This design was run with a modified .lib file in place of the original IHP SG13G2 PDK's. Gate delays, capacitances and power were changed (see the excerpt below), so these are not the results of the original IHP SG13G2. The PDK's .lef, .gds and wire RC files are unchanged.

### src/rtl/tdm_demux_rx.sv
// ---------------------------------------------------------------------------
// tdm_demux_rx
//
// Receive side of the serial TDM link. The transmitter sends CHANNELS words
// of WIDTH bits each, MSB first, in one serial bit stream. The first bit of
// every frame (the MSB of channel 0) is flagged with frame_sync. This block
// locks onto that marker, collects the bits for each time slot, and presents
// each finished word on its own parallel output. A one-cycle strobe marks
// every word update.
//
// Parameters:
//   CHANNELS   time slots per frame (2..16)
//   WIDTH      bits per channel word (2..32)
//
// Ports:
//   clk         rising-edge system clock
//   reset       synchronous, active-high reset
//   din         serial data bit, MSB of each word first
//   din_valid   qualifies din / frame_sync; low means the link stalled
//   frame_sync  high with the first bit of a frame
//   ch_data     channel k word at [k*WIDTH +: WIDTH], registered and held
//   ch_valid    bit k pulses for one cycle when word k updates
//   slot        slot of the next bit to be accepted (0 while hunting)
//   locked      high while aligned to the frame structure
//   frame_done  one-cycle pulse with the last word of a frame
//   sync_err    one-cycle pulse on a missing or misplaced frame_sync
// ---------------------------------------------------------------------------
module tdm_demux_rx #(
    parameter int CHANNELS = 4,
    parameter int WIDTH    = 8,
    localparam int SLOT_W  = $clog2(CHANNELS)
) (
    input  logic                         clk,
    input  logic                         reset,
    input  logic                         din,
    input  logic                         din_valid,
    input  logic                         frame_sync,
    output logic [CHANNELS*WIDTH-1:0]    ch_data,
    output logic [CHANNELS-1:0]          ch_valid,
    output logic [SLOT_W-1:0]            slot,
    output logic                         locked,
    output logic                         frame_done,
    output logic                         sync_err
);

    localparam int BIT_W = $clog2(WIDTH);

    // The final bit of a word goes straight into ch_data together with the
    // stored bits, so the shift register only has to keep WIDTH-1 bits.
    localparam int SH_W  = WIDTH - 1;

    localparam logic [BIT_W-1:0]  LAST_BIT  = BIT_W'(WIDTH - 1);
    localparam logic [SLOT_W-1:0] LAST_SLOT = SLOT_W'(CHANNELS - 1);

    typedef enum logic {
        HUNT    = 1'b0,
        RECEIVE = 1'b1
    } state_t;

    state_t                      state_q,      state_d;
    logic [BIT_W-1:0]            bit_cnt_q,    bit_cnt_d;
    logic [SLOT_W-1:0]           slot_q,       slot_d;
    logic [SH_W-1:0]             shift_q,      shift_d;
    logic [CHANNELS*WIDTH-1:0]   ch_data_q,    ch_data_d;
    logic [CHANNELS-1:0]         ch_valid_q,   ch_valid_d;
    logic                        locked_q,     locked_d;
    logic                        frame_done_q, frame_done_d;
    logic                        sync_err_q,   sync_err_d;

    logic at_frame_start;
    logic word_last;
    logic slot_last;

    assign at_frame_start = (slot_q == '0) && (bit_cnt_q == '0);
    assign word_last      = (bit_cnt_q == LAST_BIT);
    assign slot_last      = (slot_q == LAST_SLOT);

    // Next-state logic. Counters, state and the shift register only move on
    // an accepted bit; the strobes default low so they last exactly one cycle
    // whether or not the link is stalled.
    always_comb begin
        state_d      = state_q;
        bit_cnt_d    = bit_cnt_q;
        slot_d       = slot_q;
        shift_d      = shift_q;
        ch_data_d    = ch_data_q;
        ch_valid_d   = '0;
        frame_done_d = 1'b0;
        sync_err_d   = 1'b0;

        if (din_valid) begin
            unique case (state_q)
                HUNT: begin
                    // The marker bit itself is bit 0 of slot 0 of the frame.
                    if (frame_sync) begin
                        state_d   = RECEIVE;
                        shift_d   = SH_W'(din);
                        bit_cnt_d = BIT_W'(1);
                        slot_d    = '0;
                    end
                end

                RECEIVE: begin
                    if (at_frame_start && !frame_sync) begin
                        // The marker did not arrive where it was due: lose lock
                        // and drop this bit.
                        sync_err_d = 1'b1;
                        state_d    = HUNT;
                        bit_cnt_d  = '0;
                        slot_d     = '0;
                        shift_d    = '0;
                    end else if (!at_frame_start && frame_sync) begin
                        // Marker arrived early: drop the partial word and treat
                        // this bit as the start of a new frame.
                        sync_err_d = 1'b1;
                        shift_d    = SH_W'(din);
                        bit_cnt_d  = BIT_W'(1);
                        slot_d     = '0;
                    end else if (word_last) begin
                        ch_data_d[slot_q*WIDTH +: WIDTH] = {shift_q, din};
                        ch_valid_d[slot_q]               = 1'b1;
                        bit_cnt_d                        = '0;
                        shift_d                          = '0;
                        if (slot_last) begin
                            frame_done_d = 1'b1;
                            slot_d       = '0;
                        end else begin
                            slot_d = slot_q + 1'b1;
                        end
                    end else begin
                        // Dropping the top bit is harmless: it only ever holds
                        // a stale bit from before the word started.
                        shift_d   = SH_W'({shift_q, din});
                        bit_cnt_d = bit_cnt_q + 1'b1;
                    end
                end

                default: begin
                    state_d = HUNT;
                end
            endcase
        end

        locked_d = (state_d == RECEIVE);
    end

    // State and output registers. Reset clears the delivered words too, so a
    // reset in mid-frame leaves nothing half-valid downstream.
    always_ff @(posedge clk) begin
        if (reset) begin
            state_q      <= HUNT;
            bit_cnt_q    <= '0;
            slot_q       <= '0;
            shift_q      <= '0;
            ch_data_q    <= '0;
            ch_valid_q   <= '0;
            locked_q     <= 1'b0;
            frame_done_q <= 1'b0;
            sync_err_q   <= 1'b0;
        end else begin
            state_q      <= state_d;
            bit_cnt_q    <= bit_cnt_d;
            slot_q       <= slot_d;
            shift_q      <= shift_d;
            ch_data_q    <= ch_data_d;
            ch_valid_q   <= ch_valid_d;
            locked_q     <= locked_d;
            frame_done_q <= frame_done_d;
            sync_err_q   <= sync_err_d;
        end
    end

    assign ch_data    = ch_data_q;
    assign ch_valid   = ch_valid_q;
    assign slot       = slot_q;
    assign locked     = locked_q;
    assign frame_done = frame_done_q;
    assign sync_err   = sync_err_q;

endmodule

### config.mk
export PLATFORM = ihp-sg13g2
export DESIGN_NAME = tdm_demux_rx
export DESIGN_NICKNAME = d
export VERILOG_FILES = /design/src/rtl/tdm_demux_rx.sv
export SDC_FILE = /design/constraint.sdc
export NUM_CORES = 1
export LEC_CHECK = 0
export BUFFER_PORTS_ARGS = -buffer_cell sg13g2_buf_4
export CORE_MARGIN = 24
export CORE_UTILIZATION = 50
export CTS_CLUSTER_SIZE = 8
export DETAILED_ROUTE_END_ITERATION = 12
export GPL_TIMING_DRIVEN = 0
export LIB_FILES = /design/modified/sg13g2_stdcell_typ_1p20V_25C.lib
export PLACE_DENSITY = 0.76
export SLEW_MARGIN = 20
export SYNTH_ARGS = -nofsm -noshare
export SYNTH_HDL_FRONTEND = slang
export SYNTH_SLANG_ARGS = --single-unit
### constraint.sdc
create_clock -name clk -period 1.7 [get_ports clk]
set_input_delay 0.085 -clock clk [delete_from_list [all_inputs] [get_ports clk]]
set_output_delay 0.085 -clock clk [all_outputs]
set_load 0.05 [all_outputs]
### ihp-sg13g2_excerpts/config.mk
# Excerpt of ihp-sg13g2/config.mk
# The design's config.mk overrides what is set with ?=.
export DONT_USE_CELLS += \
sg13g2_lgcp_1 \
sg13g2_sighold \
sg13g2_slgcp_1 \
sg13g2_dfrbp_2
export IO_PLACER_V ?= Metal2
export IO_PLACER_H ?= Metal3
export MIN_ROUTING_LAYER    ?= Metal2
export MAX_ROUTING_LAYER    ?= Metal5
### ihp-sg13g2_excerpts/tech.lef
# Excerpt of ihp-sg13g2/lef/sg13g2_tech.lef
LAYER Metal2
  TYPE ROUTING ;
  DIRECTION VERTICAL ;
  PITCH 0.48 ;
  WIDTH 0.20 ;
END Metal2
LAYER Metal3
  TYPE ROUTING ;
  DIRECTION HORIZONTAL ;
  PITCH 0.42 ;
  WIDTH 0.20 ;
END Metal3
LAYER Metal4
  TYPE ROUTING ;
  DIRECTION VERTICAL ;
  PITCH 0.48 ;
  WIDTH 0.20 ;
END Metal4
LAYER Metal5
  TYPE ROUTING ;
  DIRECTION HORIZONTAL ;
  PITCH 0.42 ;
  WIDTH 0.20 ;
END Metal5
# Excerpt of ihp-sg13g2/lef/sg13g2_stdcell.lef
SITE CoreSite
  CLASS CORE ;
  SIZE 0.48 BY 3.78 ;
END CoreSite
### ihp-sg13g2_excerpts/setRC.tcl
# Excerpt of ihp-sg13g2/setRC.tcl
# Resistance in kohm and capacitance in pF, per um of wire. Final timing uses extracted values instead.
set_layer_rc -layer Metal2 -resistance 2.53519E-03 -capacitance 1.69121E-04
set_layer_rc -layer Metal3 -resistance 1.54329E-03 -capacitance 1.82832E-04
set_layer_rc -layer Metal4 -resistance 6.31424E-04 -capacitance 1.66454E-04
set_layer_rc -layer Metal5 -resistance 6.84051E-04 -capacitance 8.57431E-05
set_wire_rc -signal -resistance 2.07259E-03 -capacitance 1.73072E-04
set_wire_rc -clock -resistance 2.48603E-03 -capacitance 1.44812E-04
### ihp-sg13g2_excerpts/modified/cells.lib
/* Modified .lib (not the original IHP SG13G2 values) */
/* An excerpt, not the whole library; the values are the modified ones that the flow read. Cells:
   for some kinds of gate, the type with the most instances after synthesis of run 1. Some cells of
   the worst setup path after layout of run 1 are included. Some of that path's arcs have their
   delay table, with only the index points near the path's slews and loads. The other tables are
   samples, cut to their first index points. Other cells, attributes and tables are omitted. */
/* /design/modified/sg13g2_stdcell_typ_1p20V_25C.lib (modified) */
library (sg13g2_stdcell_typ_1p20V_25C) {
  delay_model : table_lookup;
  capacitive_load_unit (1,pf);
  leakage_power_unit : "1pW";
  time_unit : "1ns";
  voltage_unit : "1V";
  input_threshold_pct_fall : 50;
  input_threshold_pct_rise : 50;
  nom_voltage : 1.2;
  output_threshold_pct_fall : 50;
  output_threshold_pct_rise : 50;
  slew_lower_threshold_pct_fall : 20;
  slew_lower_threshold_pct_rise : 20;
  slew_upper_threshold_pct_fall : 80;
  slew_upper_threshold_pct_rise : 80;
  power_lut_template (POWER_7x7ds1) {
    variable_1 : input_transition_time;
    variable_2 : total_output_net_capacitance;
  }
  lu_table_template (TIMING_DELAY_7x7ds1) {
    variable_1 : input_net_transition;
    variable_2 : total_output_net_capacitance;
  }
  power_lut_template (passive_POWER_7x1ds1) {
    variable_1 : input_transition_time;
  }
  cell (sg13g2_a21oi_1) {
    area : 9.072;
    cell_leakage_power : 81.2787;
    pin (Y) {
      direction : "output";
      function : "!((A1*A2)+B1)";
      timing () {
        related_pin : "A1";
        timing_sense : negative_unate;
        timing_type : combinational;
        cell_rise (TIMING_DELAY_7x7ds1) {
          index_1 ("0.0186, 0.0966, 0.174");
          index_2 ("0.001, 0.0234");
          values ( \
            "0.0530085, 0.201934", \
            "0.082092, 0.238613", \
            "0.0980124, 0.269451" \
          );
        }
      }
      internal_power () {
        related_pin : "B1";
        rise_power (POWER_7x7ds1) {
          index_1 ("0.0186, 0.0966, 0.174");
          index_2 ("0.001, 0.0234, 0.039");
          values ( \
            "0.00156539, 0.00187772, 0.00184891", \
            "0.0015239, 0.00170401, 0.00173753", \
            "0.0016314, 0.00165057, 0.00169211" \
          );
        }
      }
    }
    pin (A1) {
      direction : "input";
      capacitance : 0.00289336;
    }
    pin (A2) {
      direction : "input";
      capacitance : 0.00292751;
    }
    pin (B1) {
      direction : "input";
      capacitance : 0.00276316;
    }
  }
  cell (sg13g2_and3_1) {
    area : 12.7008;
    cell_leakage_power : 90.9304;
    pin (X) {
      direction : "output";
      function : "(A*B*C)";
      timing () {
        related_pin : "A";
        timing_sense : positive_unate;
        timing_type : combinational;
        cell_rise (TIMING_DELAY_7x7ds1) {
          index_1 ("0.0186, 0.0966");
          index_2 ("0.001, 0.0234, 0.039");
          values ( \
            "0.0952944, 0.175438, 0.222039", \
            "0.129002, 0.209687, 0.256593" \
          );
        }
      }
    }
    pin (A) {
      direction : "input";
      capacitance : 0.00230751;
    }
    pin (B) {
      direction : "input";
      capacitance : 0.00228811;
    }
    pin (C) {
      direction : "input";
      capacitance : 0.00229546;
    }
  }
  cell (sg13g2_buf_1) {
    area : 7.2576;
    cell_leakage_power : 38.6109;
    pin (X) {
      direction : "output";
      function : "A";
      timing () {
        related_pin : "A";
        timing_sense : positive_unate;
        timing_type : combinational;
        cell_fall (TIMING_DELAY_7x7ds1) {
          index_1 ("0.0186, 0.0966");
          index_2 ("0.001, 0.0234");
          values ( \
            "0.0732506, 0.149968", \
            "0.118819, 0.197569" \
          );
        }
      }
    }
    pin (A) {
      direction : "input";
      capacitance : 0.002535;
    }
  }
  cell (sg13g2_buf_2) {
    area : 9.072;
    pin (X) {
      direction : "output";
      function : "A";
      timing () {
        related_pin : "A";
        timing_sense : positive_unate;
        timing_type : combinational;
        cell_fall (TIMING_DELAY_7x7ds1) {
          index_1 ("0.0966, 0.174");
          index_2 ("0.001, 0.0468");
          values ( \
            "0.135287, 0.222607", \
            "0.168443, 0.258411" \
          );
        }
      }
    }
    pin (A) {
      direction : "input";
      capacitance : 0.00293357;
    }
  }
  cell (sg13g2_dfrbpq_1) {
    area : 48.9888;
    cell_leakage_power : 311.415;
    pin (Q) {
      direction : "output";
      function : "IQ";
      timing () {
        related_pin : "CLK";
        timing_sense : non_unate;
        timing_type : rising_edge;
        cell_rise (TIMING_DELAY_7x7ds1) {
          index_1 ("0.0186, 0.0966, 0.174");
          index_2 ("0.001, 0.0234");
          values ( \
            "0.189138, 0.268083", \
            "0.234598, 0.314239", \
            "0.265658, 0.345152" \
          );
        }
      }
    }
    pin (CLK) {
      direction : "input";
      capacitance : 0.00243732;
      internal_power () {
        rise_power (passive_POWER_7x1ds1) {
          index_1 ("0.0186, 0.0966, 0.174");
          values ( \
            "0.0119305, 0.0115133, 0.0115419" \
          );
        }
      }
    }
    pin (D) {
      direction : "input";
      capacitance : 0.00124927;
    }
    pin (RESET_B) {
      direction : "input";
      capacitance : 0.00447626;
    }
    ff (IQ,IQN) {
      clear : "RESET_B'";
      clocked_on : "CLK";
      next_state : "D";
    }
  }
  cell (sg13g2_inv_1) {
    area : 5.4432;
    cell_leakage_power : 45.9923;
    pin (Y) {
      direction : "output";
      function : "!(A)";
      timing () {
        related_pin : "A";
        timing_sense : negative_unate;
        timing_type : combinational;
        cell_rise (TIMING_DELAY_7x7ds1) {
          index_1 ("0.0186, 0.0966, 0.174");
          index_2 ("0.001, 0.0234, 0.039");
          values ( \
            "0.0197421, 0.081501, 0.123012", \
            "0.0382401, 0.122284, 0.165448", \
            "0.0474809, 0.154589, 0.202788" \
          );
        }
      }
    }
    pin (A) {
      direction : "input";
      capacitance : 0.00324022;
    }
  }
  cell (sg13g2_mux2_2) {
    area : 19.9584;
    cell_leakage_power : 145.367;
    pin (X) {
      direction : "output";
      function : "(!S*A0)+(S*A1)";
      timing () {
        related_pin : "A0";
        timing_sense : positive_unate;
        timing_type : combinational;
        cell_rise (TIMING_DELAY_7x7ds1) {
          index_1 ("0.0186, 0.0966");
          index_2 ("0.001, 0.0468, 0.078");
          values ( \
            "0.0801101, 0.149308, 0.188657", \
            "0.113643, 0.183239, 0.222523" \
          );
        }
      }
    }
    pin (A0) {
      direction : "input";
      capacitance : 0.0029384;
    }
    pin (A1) {
      direction : "input";
      capacitance : 0.00304779;
    }
    pin (S) {
      direction : "input";
      capacitance : 0.00534471;
    }
  }
  cell (sg13g2_nand2_1) {
    area : 7.2576;
    cell_leakage_power : 28.436;
    pin (Y) {
      direction : "output";
      function : "!(A*B)";
      internal_power () {
        related_pin : "B";
        rise_power (POWER_7x7ds1) {
          index_1 ("0.0186, 0.0966, 0.174");
          index_2 ("0.001, 0.0234, 0.039");
          values ( \
            "0.00187979, 0.00202197, 0.00199818", \
            "0.00173278, 0.00189078, 0.00189579", \
            "0.00184489, 0.00183136, 0.00186712" \
          );
        }
      }
    }
    pin (A) {
      direction : "input";
      capacitance : 0.00242418;
    }
    pin (B) {
      direction : "input";
      capacitance : 0.00250162;
    }
  }
  cell (sg13g2_nand3_1) {
    area : 9.072;
    pin (Y) {
      direction : "output";
      function : "!(A*B*C)";
      timing () {
        related_pin : "C";
        timing_sense : negative_unate;
        timing_type : combinational;
        cell_fall (TIMING_DELAY_7x7ds1) {
          index_1 ("0.0186, 0.0966");
          index_2 ("0.001, 0.0234");
          values ( \
            "0.0817261, 0.275294", \
            "0.118537, 0.319981" \
          );
        }
      }
    }
    pin (A) {
      direction : "input";
      capacitance : 0.00241901;
    }
    pin (B) {
      direction : "input";
      capacitance : 0.00252797;
    }
    pin (C) {
      direction : "input";
      capacitance : 0.0025025;
    }
  }
  cell (sg13g2_nor2_1) {
    area : 7.2576;
    cell_leakage_power : 38.974;
    pin (Y) {
      direction : "output";
      function : "!(A+B)";
    }
    pin (A) {
      direction : "input";
      capacitance : 0.00361841;
    }
    pin (B) {
      direction : "input";
      capacitance : 0.00347368;
    }
  }
  cell (sg13g2_nor2_2) {
    area : 10.8864;
    pin (Y) {
      direction : "output";
      function : "!(A+B)";
      timing () {
        related_pin : "B";
        timing_sense : negative_unate;
        timing_type : combinational;
        cell_rise (TIMING_DELAY_7x7ds1) {
          index_1 ("0.0186, 0.0966");
          index_2 ("0.001, 0.0234");
          values ( \
            "0.0388261, 0.124146", \
            "0.0644811, 0.166552" \
          );
        }
      }
    }
    pin (A) {
      direction : "input";
      capacitance : 0.00690595;
    }
    pin (B) {
      direction : "input";
      capacitance : 0.00666914;
    }
  }
  cell (sg13g2_o21ai_1) {
    area : 9.072;
    cell_leakage_power : 49.3896;
    pin (Y) {
      direction : "output";
      function : "!((A1+A2)*B1)";
      timing () {
        related_pin : "A1";
        timing_sense : negative_unate;
        timing_type : combinational;
        cell_rise (TIMING_DELAY_7x7ds1) {
          index_1 ("0.0186, 0.0966, 0.174");
          index_2 ("0.001, 0.0234");
          values ( \
            "0.0942465, 0.315314", \
            "0.134441, 0.361005", \
            "0.160576, 0.400109" \
          );
        }
      }
    }
    pin (A1) {
      direction : "input";
      capacitance : 0.00340527;
    }
    pin (A2) {
      direction : "input";
      capacitance : 0.00337401;
    }
    pin (B1) {
      direction : "input";
      capacitance : 0.00324173;
    }
  }
  cell (sg13g2_or3_1) {
    area : 12.7008;
    cell_leakage_power : 71.9346;
    pin (X) {
      direction : "output";
      function : "(A+B+C)";
      timing () {
        related_pin : "A";
        timing_sense : positive_unate;
        timing_type : combinational;
        cell_rise (TIMING_DELAY_7x7ds1) {
          index_1 ("0.0186, 0.0966, 0.174");
          index_2 ("0.001, 0.0234, 0.039");
          values ( \
            "0.0697209, 0.142773, 0.18998", \
            "0.113877, 0.187355, 0.234519", \
            "0.143898, 0.218555, 0.265678" \
          );
        }
      }
    }
    pin (A) {
      direction : "input";
      capacitance : 0.0031909;
    }
    pin (B) {
      direction : "input";
      capacitance : 0.00310898;
    }
    pin (C) {
      direction : "input";
      capacitance : 0.00295579;
    }
  }
  cell (sg13g2_tiehi) {
    area : 7.2576;
    cell_leakage_power : 30.1944;
    pin (L_HI) {
      direction : "output";
      function : "1";
    }
  }
  cell (sg13g2_xnor2_1) {
    area : 14.5152;
    cell_leakage_power : 130.494;
    pin (Y) {
      direction : "output";
      function : "!(A^B)";
      timing () {
        related_pin : "A";
        timing_sense : non_unate;
        timing_type : combinational;
        cell_rise (TIMING_DELAY_7x7ds1) {
          index_1 ("0.0186, 0.0966, 0.174");
          index_2 ("0.001, 0.0234, 0.039");
          values ( \
            "0.0707149, 0.24234, 0.359251", \
            "0.106519, 0.284158, 0.401543", \
            "0.128761, 0.320277, 0.438676" \
          );
        }
      }
    }
    pin (A) {
      direction : "input";
      capacitance : 0.00579044;
    }
    pin (B) {
      direction : "input";
      capacitance : 0.00524096;
    }
  }
}
Results with the modified .lib:
Word level (Yosys, flattened, before mapping)
Cells that the tools add are included.
W data, S select, Z words.
{"block": "word_totals", "wordCells": 62, "out_inout_bits": 41, "reg_bits": 51}
{"block": "op_classes", "mux": 25, "reduce_logical": 13, "shift": 2, "magnitude_cmp": 2, "n_eq_ne": 4, "add_sub_neg": 3, "n_bitwise": 5}
{"op": "$neg A5 Y34", "count": 1}
{"op": "$shift A8 B34 Y32 const A", "count": 1}
{"op": "$shiftx A8 B34 Y32", "count": 1}
{"op": "$bwmux W32", "count": 1}
{"op": "$mux W7", "count": 4}
{"op": "$pmux W7 S2", "count": 1}
{"op": "$mux W3", "count": 4}
{"op": "$mux W2", "count": 5}
{"op": "$mux W1", "count": 6}
{"op": "$pmux W3 S2", "count": 1}
{"op": "$reduce_or A6 Y1", "count": 1}
{"op": "$not A1 Y1", "count": 5}
{"op": "$reduce_and A5 Y1", "count": 1}
{"op": "$logic_and A1 B1 Y1", "count": 4}
{"op": "$ne A4 B1 Y1 const B", "count": 1}
{"op": "$pmux W2 S2", "count": 1}
{"op": "$add A3 B1 Y3 const B", "count": 1}
{"op": "$eq A3 B3 Y1 const B", "count": 1}
{"op": "$logic_not A3 Y1", "count": 1}
{"op": "$lt A2 B3 Y1 const B", "count": 1}
{"op": "$reduce_and A3 Y1", "count": 1}
{"op": "$reduce_or A3 Y1", "count": 1}
{"op": "$add A2 B1 Y2 const B", "count": 1}
{"op": "$demux W1 S2", "count": 1}
{"op": "other kinds (7)", "count": 8}

Depth between registers and ports, before layout
Gate-level depths: netlist of run 1.
{"block": "depth", "word_depth": 7, "depth_mapped": 6, "depth_no_buf": 5}

Least setup slack after synthesis of run 1
Ideal clock, no wire load.
{"block": "synth_path", "path_kind": "register -> register", "startpoint": "register locked (netlist name)", "endpoint": "register ch_data_q[29], in the netlist ch_data[29]", "setup_slack_ps": 74, "required_ps": 1541, "arrival_ps": 1467, "setup_time_ps": 159, "path_stages_with_launch": 7, "path_cell_list": "dfrbpq_1 > nand2_1 > nor3_2 > nand3_1 > buf_4 > nand2_1 > a21oi_1"}
{"element": "end signal: assignment", "line_no": "165", "source": "ch_data_q <= ch_data_d;"}
{"element": "end: declaration", "line_no": "64", "source": "logic [CHANNELS*WIDTH-1:0] ch_data_q, ch_data_d;"}

Final worst setup path of run 1
{"block": "layout_path", "startpoint": "input port din_valid", "endpoint": "register shift_q[2]"}
{"block": "layout_between", "elab_chain_len": 1}
{"element": "start: declaration", "line_no": "36", "source": "input logic din_valid,"}
{"element": "$reduce_and A2 Y1 (no line)"}
{"element": "end signal: assignment", "line_no": "164", "source": "shift_q <= shift_d;"}
{"element": "end: declaration", "line_no": "63", "source": "logic [SH_W-1:0] shift_q, shift_d;"}
No other way between the ends.
A chain may end at the register's enable or synchronous reset.

Use of the excerpt's cells after synthesis of run 1
{"lib_cell": "nand2_1", "count": 75, "total_area_um2": 544.3}
{"lib_cell": "dfrbpq_1", "count": 50, "total_area_um2": 2449.4}
{"lib_cell": "a21oi_1", "count": 33, "total_area_um2": 299.4}
{"lib_cell": "nor2_1", "count": 13, "total_area_um2": 94.3}
{"lib_cell": "inv_1", "count": 13, "total_area_um2": 70.8}
{"lib_cell": "o21ai_1", "count": 12, "total_area_um2": 108.9}
{"lib_cell": "nand3_1", "count": 9, "total_area_um2": 81.6}
{"lib_cell": "buf_1", "count": 6, "total_area_um2": 43.5}
{"lib_cell": "and3_1", "count": 3, "total_area_um2": 38.1}
{"lib_cell": "or3_1", "count": 2, "total_area_um2": 25.4}
{"lib_cell": "buf_2", "count": 2, "total_area_um2": 18.1}
{"lib_cell": "mux2_2", "count": 1, "total_area_um2": 20.0}
{"lib_cell": "xnor2_1", "count": 1, "total_area_um2": 14.5}
{"lib_cell": "nor2_2", "count": 1, "total_area_um2": 10.9}
{"lib_cell": "tiehi", "count": 1, "total_area_um2": 7.3}
{"lib_cell": "types not in the excerpt (14)", "count": 25, "total_area_um2": 315.6}
{"lib_cell": "all cells", "count": 247, "total_area_um2": 4142.1}

Worst setup path after layout of run 1, arc by arc
Extracted parasitics: loads include the wires, and delays are computed at the effective capacitance, not at the whole load.
{"block": "layout_path_start", "path_kind": "input -> register", "port_arrival_ns": 0.0850}
{"lib_cell": "dlygate4sd3_1", "pins": "A to X", "edge_in_out": "rise to rise", "input_wire_delay_ns": 0.0002, "input_slew_ns": 0.0003, "output_load_pF": 0.0186, "cell_delay_ns": 0.5512}
{"lib_cell": "buf_8", "pins": "A to X", "edge_in_out": "rise to rise", "input_wire_delay_ns": 0.0005, "input_slew_ns": 0.1304, "output_load_pF": 0.0119, "cell_delay_ns": 0.1512}
{"lib_cell": "nand2_2", "pins": "B to Y", "edge_in_out": "rise to fall", "input_wire_delay_ns": 0.0000, "input_slew_ns": 0.0347, "output_load_pF": 0.0174, "cell_delay_ns": 0.1074}
{"lib_cell": "buf_1", "pins": "A to X", "edge_in_out": "fall to fall", "input_wire_delay_ns": 0.0002, "input_slew_ns": 0.0917, "output_load_pF": 0.0046, "cell_delay_ns": 0.1284}
{"lib_cell": "buf_1", "pins": "A to X", "edge_in_out": "fall to fall", "input_wire_delay_ns": 0.0001, "input_slew_ns": 0.0364, "output_load_pF": 0.0071, "cell_delay_ns": 0.1047}
{"lib_cell": "buf_1", "pins": "A to X", "edge_in_out": "fall to fall", "input_wire_delay_ns": 0.0001, "input_slew_ns": 0.0439, "output_load_pF": 0.0184, "cell_delay_ns": 0.1478}
{"lib_cell": "nor2_2", "pins": "B to Y", "edge_in_out": "fall to rise", "input_wire_delay_ns": 0.0004, "input_slew_ns": 0.0908, "output_load_pF": 0.0110, "cell_delay_ns": 0.1074}
{"lib_cell": "nand3_1", "pins": "C to Y", "edge_in_out": "rise to fall", "input_wire_delay_ns": 0.0001, "input_slew_ns": 0.0892, "output_load_pF": 0.0051, "cell_delay_ns": 0.1518}
{"lib_cell": "buf_2", "pins": "A to X", "edge_in_out": "fall to fall", "input_wire_delay_ns": 0.0000, "input_slew_ns": 0.1259, "output_load_pF": 0.0307, "cell_delay_ns": 0.2049}
{"lib_cell": "o21ai_1", "pins": "A1 to Y", "edge_in_out": "fall to rise", "input_wire_delay_ns": 0.0005, "input_slew_ns": 0.0847, "output_load_pF": 0.0031, "cell_delay_ns": 0.1492}
{"block": "layout_path_end", "arrival_ns": 1.8912, "required_ns": 1.8899, "setup_slack_ns": -0.0012}

Results with the modified .lib:
==> results of run 1 <==
[what timing repair did]
action                     in CTS  in global routing
gates resized for setup        15                 26
setup buffers                  10                 19
pin swaps                       5                 13
hold buffers                    2                  0
setup endpoints to repair      42                 42
hold endpoints to repair        5                  0
[metrics by stage]
stage	utilization	setup TNS [ns]	setup slack [ns]	cell area (um^2)
final	0.728	-0.00122	-0.00122	5740
after CTS	0.705	0	0.00728	5560
after global placement	0.651	0	0.102	5140
after floorplan	-	0	0.0738	4500
after detailed placement	0.662	-8.34	-0.420	5220
after global routing	0.728	-0.500	-0.103	5740
[cell families after synthesis]
family | after synthesis | share of synthesized area
buffers and inverters | 28 | 0.0609
AOI/OAI and AO/OA | 51 | 0.116
and+or+nand+nor | 115 | 0.222
other | 1 | 0.00175
xor gates and xnor gates | 1 | 0.00350
muxes | 1 | 0.00482
DFF | 50 | 0.591
[area by class of cell]
cell class	count	area (um^2)	area share
Inverter	13	70.8	0.0123
Clock buffer	15	174	0.0303
Sequential cell	50	2460	0.428
Timing Repair Buffer	85	1070	0.186
Tie cell	50	363	0.0632
Buffer	11	120	0.0208
Multi-Input combinational cell	168	1490	0.259
[final timing paths]
kind	from	end
worst min register to register	slot[0]	slot[0]
worst max register to register	locked	shift_q[2]
worst min-delay path	din	ch_data[0]
worst max-delay path	din_valid	shift_q[2]
[critical path, stage by stage]
cell and delay, ns:
dlygate4sd3_1 0.55, buf_8 0.15, nand2_2 0.11, buf_1 0.13, buf_1 0.10, buf_1 0.15
nor2_2 0.11, nand3_1 0.15, buf_2 0.20, o21ai_1 0.15
[layer usage]
layer	share of wire	wire length (um)
Metal3	0.42	3740
Metal4	0.042	373
Metal2	0.54	4870
Metal5	0	0
[flip-flops by register name (all words and copies together), names as in the netlist]
name / cells
sync_err: 1
bit_cnt_q: 3
ch_valid: 4
shift_q: 7
slot: 2
ch_data: 32
locked: 1
[power by group]
part / switching (mW) / total [mW] / internal [mW]
combinational: 0.0565 / 0.0914 / 0.0348
sequential: 0.00440 / 1.71 / 1.71
clock: 0.247 / 0.523 / 0.277
[cell usage in the layout (no fill, tap or decap), drive strengths merged, types with 2 or more instances in the layout]
| cell | count |
|---|---|
| or3 | 2 |
| nand4 | 2 |
| nor2 | 14 |
| tiehi | 50 |
| buf | 109 |
| a22oi | 4 |
| nand3 | 9 |
| nor3 | 2 |
| dfrbpq | 50 |
| a21oi | 33 |
| nand2 | 76 |
| dlygate4sd3 | 2 |
| and3 | 3 |
| inv | 13 |
| and2 | 4 |
| o21ai | 12 |
==> flow_summary.json, run 1 <==
{
  "fillers": 378,
  "first_pass_iters": 4,
  "grt_pass1_wl_um": 13600,
  "ff2ff_setup_slack_ns": 0.07,
  "place_inst": 352,
  "finalWirelength_um": 8980,
  "drc": 0,
  "globalRoutemetal4Util": 0,
  "power_density_nw_per_um2": 405,
  "nets": 393,
  "max_slew_margin": 0.887,
  "worstMarginPinSlew_ns": 0.284,
  "cp-start-kind": "input port",
  "synth.largest_area_cell": "dfrbpq_1",
  "die_area_um2": 19300,
  "ys.flop_type": "dfrbpq_1",
  "fp.dieH_um": 139,
  "grt_pass1_vias": 2067,
  "cap_violations": 0,
  "synth_area_leaders": "dfrbpq_1 59%, nand2_1 13%, a21oi_1 7.2%",
  "cp.arrival_ns": 1.89,
  "ios": 46,
  "insertedDiodeCount": 0,
  "track_usage": 0.0638,
  "yosysWarnings": 1,
  "synthTopCellsByCount": "75 x nand2_1, 50 x dfrbpq_1, 33 x a21oi_1",
  "hold_violations": 0,
  "whs_path_depth": 3,
  "gp_congestion": 0.519,
  "insertion_delay_ns": 0.35,
  "finalCriticalPeriod_ns": 1.70,
  "cts.htree.levels": 3,
  "synth.top_cell.area_share": 0.591,
  "total_power_mw": 2.33,
  "period_share": 1.00,
  "status": "finished with violations",
  "finalSetupViolations": 1,
  "crit_required_ns": 1.89,
  "die_w_um": 139,
  "rows": 23,
  "viasPerCell": 5.34,
  "overflow": 0,
  "start_util": 0.525,
  "drv_fanout": 0,
  "fmax_ghz": 0.588,
  "holdWs_ns": 0.0110,
  "clockBufferDepth": 2,
  "clk_pin_slew_ns": 0.07,
  "wl_per_cell_um": 22.9,
  "ant_nets": 0,
  "stdcell_count": 392,
  "syn_inst": 247,
  "cp_max_fo": 6,
  "violations": "negative setup slack",
  "n_tap_cell": 0,
  "core_area_um2": 7890,
  "io_buffers": 44,
  "yosysMostFrequentCell": "nand2_1",
  "seq_area_frac_synth": 0.591,
  "p_leak_nw": 84.6,
  "vias": 2093,
  "grt_start_max_net_pins": 9,
  "worst_slack_ns": -0.00122,
  "r2r_cells": 9,
  "critPathCaptureType": "flip-flop",
  "skew_ns": 0.00495,
  "syn_area_um2": 4140,
  "cts_tree": "built",
  "cts_sinks": 50,
  "max-vdd-ir-drop_uv": 5350,
  "cts-buffers-inserted": 9,
  "grtUsagemetal3": 0.0970,
  "path_class": "in -> reg",
  "avgSynthCellArea_um2": 16.8,
  "drive_above_1_share": 0.240,
  "grt_util_metal2": 0.166,
  "antenna_found_initial": 0,
  "yosys_register_bits": 50,
  "area_delta_synth_final_pct": 38.7,
  "drv_slew": 0,
  "hp-class": "in -> reg",
  "ctsRootBufferMaster": "buf_4",
  "drt-initial-drc-count": 203,
  "place_hpwl_um": 6550,
  "rsz0062_at_grt": "true",
  "yosysUniqueCellTypes": 29,
  "top_usage_layer": "Metal2"
}
No activity file was read; power rests on OpenSTA's default activity.
==> run 2: changes to the inputs <==
- CORE_UTILIZATION: 50 -> 40
- PLACE_DENSITY: 0.76 -> 0.63
Results with the modified .lib:
==> run 2 against run 1 <==
Against the previous run: the run now ends clean; flip-flop and latch count is the same; design area fell by 0.95%; die area up 16%; worst setup slack better by 0.11 ns; routed wire length decreased by 4.8%; register-to-register slack gained 0.03 ns; critical path type is now reg -> reg; largest power group unchanged.
==> flow_summary.json, run 2 (same netlist as run 1, synthesis figures left out) <==
{
  "finalSetupViolations": 0,
  "fillers": 567,
  "crit_required_ns": 1.89,
  "crit_path_start": "bit_cnt_q[2]",
  "start_util": 0.414,
  "io_buffers": 44,
  "vias": 1960,
  "worst-path-buf-inv": 5,
  "fmax_ghz": 0.627,
  "min_from": "din_valid",
  "drc": 0,
  "layout_common_cells": "71 x nand2_1, 60 x buf_4, 50 x tiehi",
  "gp_congestion": 0.490,
  "critPathCaptureType": "flip-flop",
  "clockBufferDepth": 2,
  "grt_pass1_vias": 2005,
  "cpMostUsedCell": "buf_1",
  "antenna_found_initial": 0,
  "fp.dieH_um": 150,
  "seqCellArea_um2": 2460,
  "path_cells": "nand3_1, buf_1, buf_1, buf_1, buf_1, buf_1, o21ai_1, nand3_1, a22oi_1, nor2_1",
  "drv_slew": 0,
  "layout_commonest_cell": "nand2_1",
  "n_tap_cell": 0,
  "insertion_delay_ns": 0.35,
  "cts_sinks": 50,
  "status": "finished, final reports clean",
  "power_density_nw_per_um2": 408,
  "clk_pin_slew_ns": 0.07,
  "slowest_stage": "dfrbpq_2",
  "max_stage_delay_ns": 0.27,
  "cp.arrival_ns": 1.79,
  "p_leak_nw": 151,
  "insertedDiodeCount": 0,
  "hold_violations": 0,
  "hp-class": "in -> reg",
  "worstMarginPinSlew_ns": 0.355,
  "multiInputGateArea_um2": 1470,
  "ios": 46,
  "path_class": "reg -> reg",
  "die_w_um": 150,
  "design_area_um2": 5690,
  "cts_tree": "built",
  "area_delta_synth_final_pct": 37.4,
  "cp-start-kind": "flip-flop",
  "holdWs_ns": 0.0209,
  "place_inst": 352,
  "ctsRootBufferMaster": "buf_4",
  "skew_ns": 0.00991,
  "drv_fanout": 0,
  "nets": 389,
  "cp_max_fo": 5,
  "cap_violations": 0,
  "track_usage": 0.0542,
  "cts.htree.levels": 3,
  "grt_start_max_net_pins": 9,
  "first_pass_iters": 4,
  "ff2ff_setup_slack_ns": 0.10,
  "critical-path-top-delay-family": "buffers and inverters",
  "finalWirelength_um": 8540,
  "finalCriticalPeriod_ns": 1.60,
  "max_slew_margin": 0.858,
  "die_area_um2": 22400,
  "largest_reg_flops": 32,
  "stdcell_count": 388,
  "viasPerCell": 5.05,
  "rows": 26,
  "postPlaceCellArea_um2": 5220,
  "ant_nets": 0,
  "grt_pass1_wl_um": 13300,
  "drt-initial-drc-count": 161,
  "core_area_um2": 10000,
  "overflow": 0,
  "drive_above_1_share": 0.232,
  "cts-buffers-inserted": 9,
  "r2r-start": "bit_cnt_q[2]",
  "period_share": 0.939,
  "place_hpwl_um": 6150,
  "total_power_mw": 2.32,
  "wl_per_cell_um": 22.0,
  "max-vdd-ir-drop_uv": 11400
}
## run 2: stage by stage
stage                     setup TNS [ns]   util  setup slack [ns]
after floorplan                        0      -            0.0738
after global placement                 0  0.514            0.0202
after detailed placement           -8.76  0.522            -0.357
after CTS                              0  0.556            0.0105
after global routing              -0.129  0.569           -0.0437
final                                  0  0.569             0.104
## run 2: power by group
group	total (mW)	switching (mW)	internal, mW
logic	0.0844	0.0516	0.0328
clock network	0.525	0.248	0.277
registers	1.71	0.00324	1.71
## run 2: what timing repair did
action                                  CTS  global route
setup buffers                            11            12
hold buffers                              2             1
gates cloned                              0             0
resized for setup                        13            21
hold endpoints to repair                  3             1
pin swaps                                 3            11
endpoints found under the setup margin   37            40
## run 2: worst paths after layout
check | endpoint | cells past startpoint
max | shift_q[0] | 10
max reg2reg | shift_q[0] | 10
min reg2reg | ch_data[12] | 2
min | locked | 3
## run 2: worst register-to-register path, delay by kind of cell (launching register included)
family,cells,stage delay (ns)
AOI/OAI and AO/OA,2,0.18
buffers and inverters,5,0.59
DFF,1,0.27
and+or+nand+nor,3,0.42
## run 2: layer usage
| metal | track usage | wire length [um] | up-vias |
|---|---|---|---|
| Metal4 | 0 | 142 | 0 |
| Metal3 | 0.0866 | 3980 | 29 |
| Metal1 | - | - | 1083 |
| Metal2 | 0.136 | 4420 | 848 |
| Metal5 | 0 | 0 | - |
## run 2: cell type report
type	count	share of cell area
flip-flops and latches	50	0.432
inverters	13	0.0124
clock buffers	15	0.0306
plain buffers	12	0.0252
tie cells	50	0.0638
multi-input cells	168	0.258
repair buffers	80	0.178
==> run 3: changes to the inputs <==
- ABC_AREA: unset -> 1
Results with the modified .lib:
==> run 3 against run 2 <==
Against the previous run: synthesized area shrank 2.7%; power grew 0.21%; critical path depth shrank 2; clock power is essentially flat; flip-flop and latch count is the same; worst setup slack lost 0.031 ns; die area shrank 1.8%; non-clock buffer count shrank 11; critical path type unchanged.
==> flow_summary.json, run 3 <==
{
  "status": "finished, final reports clean",
  "finalWirelength_um": 8310,
  "min_from": "frame_sync",
  "core_area_um2": 9480,
  "path_class": "reg -> reg",
  "fp.dieH_um": 148,
  "viasPerCell": 4.96,
  "drv_fanout": 0,
  "nets": 376,
  "fillers": 537,
  "critPathCaptureType": "flip-flop",
  "n_tap_cell": 0,
  "p_int_mw": 2.02,
  "vias": 1861,
  "die_w_um": 148,
  "cp_max_fo": 7,
  "hp-class": "in -> reg",
  "total_power_mw": 2.33,
  "drc": 0,
  "syn_area_um2": 4030,
  "grt_pass1_vias": 1969,
  "clk_pin_slew_ns": 0.07,
  "insertedDiodeCount": 0,
  "max_slew_margin": 0.877,
  "place_hpwl_um": 6070,
  "hold_violations": 0,
  "start_util": 0.425,
  "drt-initial-drc-count": 90,
  "ant_nets": 0,
  "cts_sinks": 50,
  "yosysWarnings": 1,
  "r2r-start": "bit_cnt_q[0]",
  "rsz0062_at_grt": "true",
  "ctsRootBufferMaster": "buf_4",
  "switchingPower_mw": 0.310,
  "ff2ff_setup_slack_ns": 0.07,
  "die_area_um2": 22000,
  "cts_tree": "built",
  "wl_per_cell_um": 22.2,
  "combPwrFrac": 0.037,
  "ios": 46,
  "finalSetupViolations": 0,
  "finalCriticalPeriod_ns": 1.63,
  "yosys_register_bits": 50,
  "switching_share": 0.133,
  "dp_slack_ns": -0.177,
  "grt_start_max_net_pins": 9,
  "yosysMostFrequentCell": "dfrbpq_1",
  "overflow": 0,
  "seq_area_frac_synth": 0.608,
  "crit_path_start": "bit_cnt_q[0]",
  "tns_ns": 0,
  "synth_area_leaders": "dfrbpq_1 61%, a21oi_1 8.8%, o21ai_1 6.3%",
  "period_share": 0.957,
  "drive_above_1_share": 0.232,
  "crit_required_ns": 1.91,
  "cap_violations": 0,
  "syn_inst": 242,
  "synthTopCellsByCount": "50 x dfrbpq_1, 39 x a21oi_1, 35 x inv_1",
  "design_area_um2": 5530,
  "ys.flop_type": "dfrbpq_1",
  "area_delta_synth_final_pct": 37.3,
  "cp.arrival_ns": 1.84,
  "yosysUniqueCellTypes": 21,
  "drv_slew": 0,
  "cts.htree.levels": 3,
  "skew_ns": 0.00637,
  "track_usage": 0.0527,
  "largest_reg_flops": 32,
  "io_buffers": 45,
  "insertion_delay_ns": 0.35,
  "antenna_found_initial": 0,
  "synth.top_cell.area_share": 0.608,
  "worstMarginPinSlew_ns": 0.308,
  "layout_common_cells": "57 x buf_4, 50 x tiehi, 47 x dfrbpq_1",
  "clkPwrFrac": 0.224,
  "fmax_ghz": 0.615,
  "rows": 25,
  "max-vdd-ir-drop_uv": 3480,
  "postPlaceCellArea_um2": 5120,
  "worst_slack_ns": 0.0733,
  "first_pass_iters": 4,
  "synth.largest_area_cell": "dfrbpq_1",
  "p_leak_nw": 140,
  "layout_commonest_cell": "buf_4",
  "grt_pass1_wl_um": 12700,
  "power_density_nw_per_um2": 421,
  "cts-buffers-inserted": 9,
  "clockBufferDepth": 2,
  "cp-start-kind": "flip-flop",
  "power.share.sequential": 0.739,
  "gp_congestion": 0.512,
  "avgSynthCellArea_um2": 16.7
}
==> run 3: kinds of logic after synthesis <==
group / synth area share
buffers and inverters: 0.0828
and+or+nand+nor: 0.149
AOI/OAI and AO/OA: 0.158
other: 0.00180
DFF: 0.608
==> run 3: power by group through the flow <==
stage	Sequential, mW	Clock (mW)	Combinational (mW)
floorplan	1.75	0	0.0441
global placement	1.75	0	0.0692
detailed placement	1.75	0	0.0753
CTS	1.72	0.545	0.0789
global route	1.71	0.592	0.0977
finish	1.72	0.522	0.0862
==> run 3: worst paths after layout <==
kind,endpoint,cells after the start
max,ch_data[7],8
min,sync_err,3
max reg2reg,ch_data[7],8
min reg2reg,ch_data[22],2
==> run 3: routing by layer <==
metal | vias to the layer above | GRT usage | wire length [um]
Metal1 | 1034 | - | -
Metal2 | 817 | 0.132 | 4530
Metal3 | 10 | 0.0846 | 3730
Metal4 | 0 | 0 | 47
Metal5 | - | 0 | 0
==> run 3: metrics by stage <==
step / cells / util / hold slack (ns)
3_5_place_dp: 347 / 0.540 / 0.300
6_report: 375 / 0.584 / 0.0374
3_3_place_gp: 336 / 0.531 / 0.290
4_1_cts: 367 / 0.565 / 0.0265
5_1_grt: 375 / 0.584 / 0.0397
2_1_floorplan: 291 / - / 0.158
==> run 3: repair_timing <==
action / in CTS / in global routing
gates resized for setup: 4 / 22
endpoints found under the setup margin: 32 / 26
hold buffers: 2 / 0
pin swaps: 3 / 10
setup buffers: 3 / 9
endpoints found under the hold margin: 3 / 0
==> run 3: cell type report <==
type | instances | area, um^2 | share of cell area
inverter | 36 | 209 | 0.0377
timing repair buffer | 69 | 907 | 0.164
sequential | 50 | 2450 | 0.444
clock buffer | 15 | 174 | 0.0315
multi-input combinational | 143 | 1280 | 0.232
buffer | 12 | 142 | 0.0256
tie | 50 | 363 | 0.0656
==> run 3: worst max-delay path, stage by stage (launching register included) <==
cell,delay [ns]
dfrbpq_2,0.26
and2_2,0.12
nand2_2,0.10
nor3_2,0.23
nand2_2,0.17
buf_1,0.15
buf_1,0.19
o21ai_1,0.20
a21oi_1,0.07
